### config.mk
export PLATFORM = ihp-sg13g2
export DESIGN_NAME = ldl_hot2bin_rr
export DESIGN_NICKNAME = d
export VERILOG_FILES = /design/src/rtl/ldl_pkg.sv /design/src/rtl/ldl_hot2bin_mask.sv /design/src/rtl/ldl_hot2bin_rr.sv
export SDC_FILE = /design/constraint.sdc
export NUM_CORES = 1
export LEC_CHECK = 0
export BUFFER_PORTS_ARGS = -buffer_cell sg13g2_buf_4
export CORE_UTILIZATION = 55
export CTS_CLUSTER_DIAMETER = 60
export DETAILED_ROUTE_END_ITERATION = 10
export PLACE_DENSITY = 0.82
export SKIP_LAST_GASP = 1
export SYNTH_ARGS = -nofsm -noshare
export SYNTH_HDL_FRONTEND = slang
export SYNTH_SLANG_ARGS = --single-unit
### constraint.sdc
create_clock -name clk -period 1.68 [get_ports clk]
set_input_delay 0.084 -clock clk [delete_from_list [all_inputs] [get_ports clk]]
set_output_delay 0.084 -clock clk [all_outputs]
set_load 0.005 [all_outputs]
### src/rtl/ldl_pkg.sv
// Shared types for the ldl arbitration blocks.
// Latency: n/a (types only).
// Backpressure: n/a.
package ldl_pkg;

    // Arbitration policy: lowest index always wins, or search starts just after the last winner
    typedef enum logic {
        LDL_PRI_FIXED = 1'b0,
        LDL_PRI_RR    = 1'b1
    } ldl_pri_mode_e;

endpackage

### src/rtl/ldl_hot2bin_mask.sv
// Finds the first set bit of x at or above ptr, wrapping to the lowest set bit of x.
// Latency: purely combinational.
// Backpressure: none; found=0 when x is empty (w is then 0).
module ldl_hot2bin_mask #(
    parameter int BIN_WIDTH = 4,
    parameter int HOT_WIDTH = 1 << BIN_WIDTH
) (
    input  logic [HOT_WIDTH-1:0] x,
    input  logic [BIN_WIDTH-1:0] ptr,
    output logic [BIN_WIDTH-1:0] w,
    output logic                 found
);

    logic [HOT_WIDTH-1:0] masked;
    logic [BIN_WIDTH-1:0] w_msk;
    logic [BIN_WIDTH-1:0] w_all;

    // Two lowest-index searches: one over bits >= ptr, one over all of x as the wrap fallback
    always_comb begin
        masked = x & ({HOT_WIDTH{1'b1}} << ptr);
        w_msk  = '0;
        w_all  = '0;
        for (int i = HOT_WIDTH - 1; i >= 0; i--) begin
            if (masked[i]) w_msk = BIN_WIDTH'(i);
            if (x[i])      w_all = BIN_WIDTH'(i);
        end
        found = |x;
        w     = (|masked) ? w_msk : w_all;
    end

endmodule

### src/rtl/ldl_hot2bin_rr.sv
// Registered priority encoder/arbiter: one set bit of x -> binary index y plus one-hot y_hot.
// Latency: request seen in cycle n appears on y/valid in cycle n+1; one capture per cycle.
// Backpressure: valid && !ready freezes y/y_hot/valid/ptr and holds x_ack at 0.
module ldl_hot2bin_rr
    import ldl_pkg::*;
#(
    parameter int            BIN_WIDTH = 4,
    parameter int            HOT_WIDTH = 1 << BIN_WIDTH,
    parameter ldl_pri_mode_e MODE      = LDL_PRI_RR
) (
    input  logic                 clk,
    input  logic                 rst,
    input  logic [HOT_WIDTH-1:0] x,
    output logic [HOT_WIDTH-1:0] x_ack,
    output logic [BIN_WIDTH-1:0] y,
    output logic [HOT_WIDTH-1:0] y_hot,
    output logic                 valid,
    input  logic                 ready
);

    localparam logic [BIN_WIDTH-1:0] LAST = BIN_WIDTH'(HOT_WIDTH - 1);

    logic [BIN_WIDTH-1:0] ptr;
    logic [BIN_WIDTH-1:0] w;
    logic                 found;
    logic                 load;
    logic                 capture;
    logic [HOT_WIDTH-1:0] w_hot;

    ldl_hot2bin_mask #(
        .BIN_WIDTH (BIN_WIDTH),
        .HOT_WIDTH (HOT_WIDTH)
    ) u_mask (
        .x     (x),
        .ptr   (ptr),
        .w     (w),
        .found (found)
    );

    // Load whenever the output slot is empty or being drained; ack only a real capture outside reset
    always_comb begin
        load    = !valid || ready;
        capture = load && found && !rst;
        w_hot   = '0;
        for (int j = 0; j < HOT_WIDTH; j++) begin
            w_hot[j] = (w == BIN_WIDTH'(j));
        end
        x_ack = capture ? w_hot : '0;
    end

    // Output register and round-robin pointer; pointer only moves on an actual capture
    always_ff @(posedge clk) begin
        if (rst) begin
            valid <= 1'b0;
            y     <= '0;
            y_hot <= '0;
            ptr   <= '0;
        end else if (load) begin
            valid <= found;
            y     <= found ? w : '0;
            y_hot <= found ? w_hot : '0;
            if (found && (MODE == LDL_PRI_RR)) begin
                ptr <= (w == LAST) ? '0 : w + 1'b1;
            end
        end
    end

endmodule
======== Yosys cells after proc, flatten, opt, wreduce, memory -nomap -nowiden ========
Cells that the tools add are included.
word-level totals
  memories ................................ 0
  flip-flop bits (word level) ............. 25
  ROM bits ................................ 0
  input port bits ......................... 19
  bits in writable memories ............... 0
  word-level logic and storage cells ...... 68
  latch bits .............................. 0
operators by class
  order comparisons ....................... 0
  shifts and indexed selects .............. 1
  divide/modulo/power cells ............... 0
  add/sub/neg operators ................... 1
  reduce and logical (&&, ||, !) cells .... 9
  bitwise gates (word level) .............. 1
  multiplexer cells ....................... 37
  equal/unequal tests ..................... 15
  $mul .................................... 0
operator list
  kind                     number
  $mux W4                  35
  $eq A4 B4 Y1 const B     8
  $mux W16                 2
  $reduce_or A16 Y1        2
  $and A16 B16 Y16         1
  $eq A4 B3 Y1 const B     4
  $shl A16 B4 Y16 const A  1
  $eq A4 B2 Y1 const B     2
  $add A4 B1 Y4 const B    1
  $eq A4 B1 Y1 const B     1
  $logic_not A4 Y1         1
  $logic_and A1 B1 Y1      2
  $logic_not A1 Y1         2
  $reduce_and A2 Y1        1
  $logic_or A1 B1 Y1       1

======== Longest topological paths before layout ========
  depth after elaboration ................. 21
  mapped depth ............................ 11
  depth with buffers taken out ............ 8

======== Hierarchy ========
Synthesis repeated with hierarchy kept, for this count alone.
unflattened totals
  cells, all modules ...................... 228
  area total of the unflattened synthesis .. 3178.8 µm²
by module, submodules not included
  module            times used  area each (µm²)  cells each
  ldl_hot2bin_rr    1           2006.7           109
  ldl_hot2bin_mask  1           1172.1           119

======== Worst setup path before layout ========
No wires, ideal clock.
  path type ............................... reg2reg
  start ................................... reg ptr[1]
  end ..................................... reg y_hot[8]
  arrival time ............................ 1292 ps
  period minus slack after synthesis ...... 1415 ps
  path slack .............................. 265 ps
  data required time ...................... 1558 ps
  stages on the path, launching flop included .. 11
  buffers on the path ..................... 2
  cells stage by stage .................... dfrbpq_1 buf_16 and4_1 a221oi_1 a21o_1 a221oi_1 nor2_1 a22oi_1 or2_1 buf_4 o21ai_1
between the ends
  cells in the longest elaborated chain, start to end .. 21
  elaborated cells on any way between the ends .. 22
  those cells by class .................... eq/ne: 1; shift: 1; mux: 18; bitwise: 1; reduce/logical: 1
RTL lines
  item                    line                    source
  from (decl)             ldl_hot2bin_rr.sv:23    logic [BIN_WIDTH-1:0] ptr;
  from (signal assigned)  ldl_hot2bin_rr.sv:63    ptr <= (w == LAST) ? '0 : w + 1'b1;
  $shl A16 B4 Y16 *       ldl_hot2bin_mask.sv:20  masked = x & ({HOT_WIDTH{1'b1}} << ptr);
  $and A16 B16 Y16 *      ldl_hot2bin_mask.sv:20
  $mux W4 (16 in a row)   ldl_hot2bin_mask.sv:24  if (masked[i]) w_msk = BIN_WIDTH'(i);
  $mux W4 *               ldl_hot2bin_mask.sv:28  w = (|masked) ? w_msk : w_all;
  $eq A4 B4 Y1 *          ldl_hot2bin_rr.sv:46    w_hot[j] = (w == BIN_WIDTH'(j));
  $mux W16 *              ldl_hot2bin_rr.sv:61    y_hot <= found ? w_hot : '0;
  to (signal assigned)    ldl_hot2bin_rr.sv:61
  to (decl)               ldl_hot2bin_rr.sv:16    output logic [HOT_WIDTH-1:0] y_hot,
Mark *: on every way between the ends. The rest lies on a longest branch, timed or not.
A chain may end at the register's enable or synchronous reset.

======== Worst setup path in the final report ========
  start ................................... reg ptr[2]
  end ..................................... out x_ack[13]
between the ends
  cells in the longest elaborated chain, start to end .. 21
  elaborated cells on any way between the ends .. 22
  those cells by class .................... eq/ne: 1; shift: 1; mux: 18; bitwise: 1; reduce/logical: 1
RTL lines
  item                   line                    source
  $shl A16 B4 Y16 *      ldl_hot2bin_mask.sv:20
  $and A16 B16 Y16 *     ldl_hot2bin_mask.sv:20
  $mux W4 (16 in a row)  ldl_hot2bin_mask.sv:24
  $mux W4 *              ldl_hot2bin_mask.sv:28
  $eq A4 B4 Y1 *         ldl_hot2bin_rr.sv:46
  $mux W16 *             ldl_hot2bin_rr.sv:48    x_ack = capture ? w_hot : '0;
  to (decl)              ldl_hot2bin_rr.sv:14    output logic [HOT_WIDTH-1:0] x_ack,
Marked as above.

==> metrics.txt <==
status complete, but fails checks; failing checks negative setup slack; Die Ht 114.3 µm; CTS sink count 25; die area 13,060 µm²; dpl ws -0.007410 ns; clk buf depth 2; Die X 114.3 µm; critical path data required time 1.60 ns; wire per inst 27.40 µm; I/O Buffers 55; Tcrit/Tclk final 114.0%; share of layout cells above drive strength 1 29.30%; max-fanout violation count 0; H-tree depth 2; final core utilization 88.08%; area of placed instances 4353 µm²; FP Rows 20; FF/Latch Area 1232 µm²; Metal3 wire length 4416 µm; Max IR drop VDD 2.976 mV; slowest stage delay, CP 0.25 ns; Rel. slew slack 85.09%; Setup CP Type reg2out; grt total ovfl 0; Achievable Freq 0.5221 GHz; Vias 2,672; Post-route DRC 0; antenna violations before repair 0; wl on Metal2 5646 µm; Netlist cell types 32; 1st-pass router iterations 4; Pwr Total 2.282 mW; cell count after synthesis 254; filler instances 199; hold-critical path depth 2; Tapcell Cnt 0; post-DR vias/cell 6.470; synthesized area 3458 µm²; TritonCTS clock tree done; slowest CP cell dfrbpq_2; Synth Warn # 1; footprint of the multi-input gates 2025 µm²; Layout Skew 0.007421 ns; worst skew pair latency 0.20 ns; crit start category flip-flop; worst-margin pin slew 0.3740 ns; arrival time worst endpoint 1.83 ns; RSZ-0062 raised after global routing yes; core region area 5951 µm²; DRT iter0 DRCs 409; Inserted Diodes 0; HP Class in2reg; total CTS buffers 5; placed cell count 339; Final min period 1.915 ns; worst setup margin -0.2354 ns; FF+latch count, synth 25; Worst Setup End Kind primary output; GRT Util Overall 9.344%; DPL Wire Length 6792 µm; Layout Cells excl Fill 413; PwrDens 435.4 nW/µm²; Post-DRT Antenna Nets 0; hold buffers post-CTS 0; Avg Inst Size Synth 13.62 µm²; Leak 94.80 nW; WHS 0.03630 ns; largest net degree at the start of global routing 9; vias in the first global route 2,242; initial core utilization 58.11%; Worst Path Max Fanout 8; post-synthesis sequential area ratio 35.42%; DR WL Metal4 1225 µm; Layout Nets 431; post-route cell area 5242 µm²; Routed Wire Length 11,320 µm; Reg clk slew, reported paths 0.06 ns; io pins 56; Layout Area Growth over Synthesis 51.57%; setup violators final 34; CTS root buf buf_4; Setup TNS -4.468 ns; first-pass GRT wire length 13,720 µm; Hold Vio Cnt, Final 0; Reg2Reg Depth 11; GPL Wtd Cong 0.5327; maximum capacitance violations 0; worst path cell trace buf_1, nor2b_1, a221oi_1, buf_2, buf_1, a221oi_1, a22oi_1, buf_2, nand2b_2, buf_8, nor2_1, buf_4; Slew Limit Fails 0
==> cell families after synthesis <==
logic type      Yosys count  share of synthesized area, %
flops                    25                         35.42
other cells               1                        0.2099
xor+xnor                  1                        0.4197
simple gates            126                         32.79
buf+inv                  24                         8.290
compound gates           77                         22.87
==> metal layers <==
layer | vias up | GRT usage (%) | share of wire, %
Metal2 | 1244 | 23.66 | 50
Metal4 | 7 | 0.1851 | 11
Metal3 | 225 | 14.63 | 39
Metal1 | 1196 | - | -
Metal5 | - | 0 | 0.26
==> report_power, final <==
group	total, mW	switching, mW	internal (mW)
registers	0.956	0.0496	0.906
logic	1.07	0.544	0.527
clock network	0.255	0.139	0.116
==> placed cells by master, fill, tap and decap left out, types with 4 or more instances in the layout <==
| cell type | Yosys | layout |
|---|---|---|
| or2_1 | 10 | 9 |
| nor2_2 | 2 | 15 |
| buf_1 | 3 | 59 |
| and2_1 | 10 | 10 |
| nand3_1 | 6 | 6 |
| nand2_1 | 28 | 25 |
| nor2b_1 | 14 | 11 |
| buf_4 | 3 | 53 |
| buf_2 | 2 | 16 |
| a21o_1 | 9 | 9 |
| nand2b_2 | 4 | 4 |
| buf_8 | 2 | 16 |
| a21oi_1 | 13 | 12 |
| dfrbpq_2 | 0 | 4 |
| inv_1 | 12 | 14 |
| tiehi | 1 | 25 |
| nor4_1 | 5 | 5 |
| o21ai_1 | 42 | 42 |
| a221oi_1 | 10 | 10 |
| dfrbpq_1 | 25 | 21 |
| nor2_1 | 29 | 16 |
| nand2_2 | 1 | 4 |
==> area by class of cell <==
type | count | area share (%)
Clock buffer | 5 | 1.385
Sequential cell | 25 | 23.50
Multi-Input combinational cell | 204 | 38.63
Clock inverter | 3 | 0.3115
Tie cell | 25 | 3.461
Timing Repair Buffer | 139 | 31.43
Inverter | 12 | 1.281
==> critical path, delay by kind of cell (launching register included) <==
| family | cells | cell delay [ns] |
|---|---|---|
| flops | 1 | 0.25 |
| simple gates | 3 | 0.30 |
| buf+inv | 6 | 0.62 |
| compound gates | 3 | 0.45 |
==> worst paths after layout <==
check                start         to  slack [ns]
hold / removal         rst      valid        0.04
setup reg to reg    ptr[3]     ptr[3]       -0.18
hold reg to reg   y_hot[5]   y_hot[5]        0.29
setup / recovery    ptr[2]  x_ack[13]       -0.24
==> cell usage after synthesis <==
master / count / area [µm²]
nand2_2: 1 / 10.89
buf_16: 2 / 90.72
inv_1: 12 / 65.32
buf_8: 2 / 47.17
nand2_1: 28 / 203.2
buf_4: 3 / 43.55
buf_1: 3 / 21.77
nand2b_1: 3 / 27.22
and3_1: 1 / 12.70
nor4_2: 1 / 21.77
dfrbpq_1: 25 / 1225
nand3_1: 6 / 54.43
a21oi_1: 13 / 117.9
buf_2: 2 / 18.14
nor2b_1: 14 / 127.0
or2_1: 10 / 90.72
xor2_1: 1 / 14.52
nand2b_2: 4 / 58.06
nand3b_1: 2 / 25.40
tiehi: 1 / 7.258
a21o_1: 9 / 114.3
or3_1: 2 / 25.40
nor4_1: 5 / 54.43
o21ai_1: 42 / 381.0
and4_1: 2 / 29.03
a22oi_1: 3 / 32.55
a221oi_1: 10 / 145.2
or4_1: 3 / 43.55
nor2_1: 29 / 210.5
and2_1: 10 / 90.72
nor3_1: 3 / 27.22
nor2_2: 2 / 21.77
==> flip-flops by register name, indices dropped and copies added (netlist names) <==
signal / count
ptr: 4
y: 4
y_hot: 16
valid: 1
==> repair_timing <==
item                                    in CTS  in global routing
endpoints found under the setup margin      19                 34
pin swaps                                   16                 42
gates resized for setup                     23                 37
setup buffers                               36                 35
Note: power is estimated with default switching activity, not from simulation.
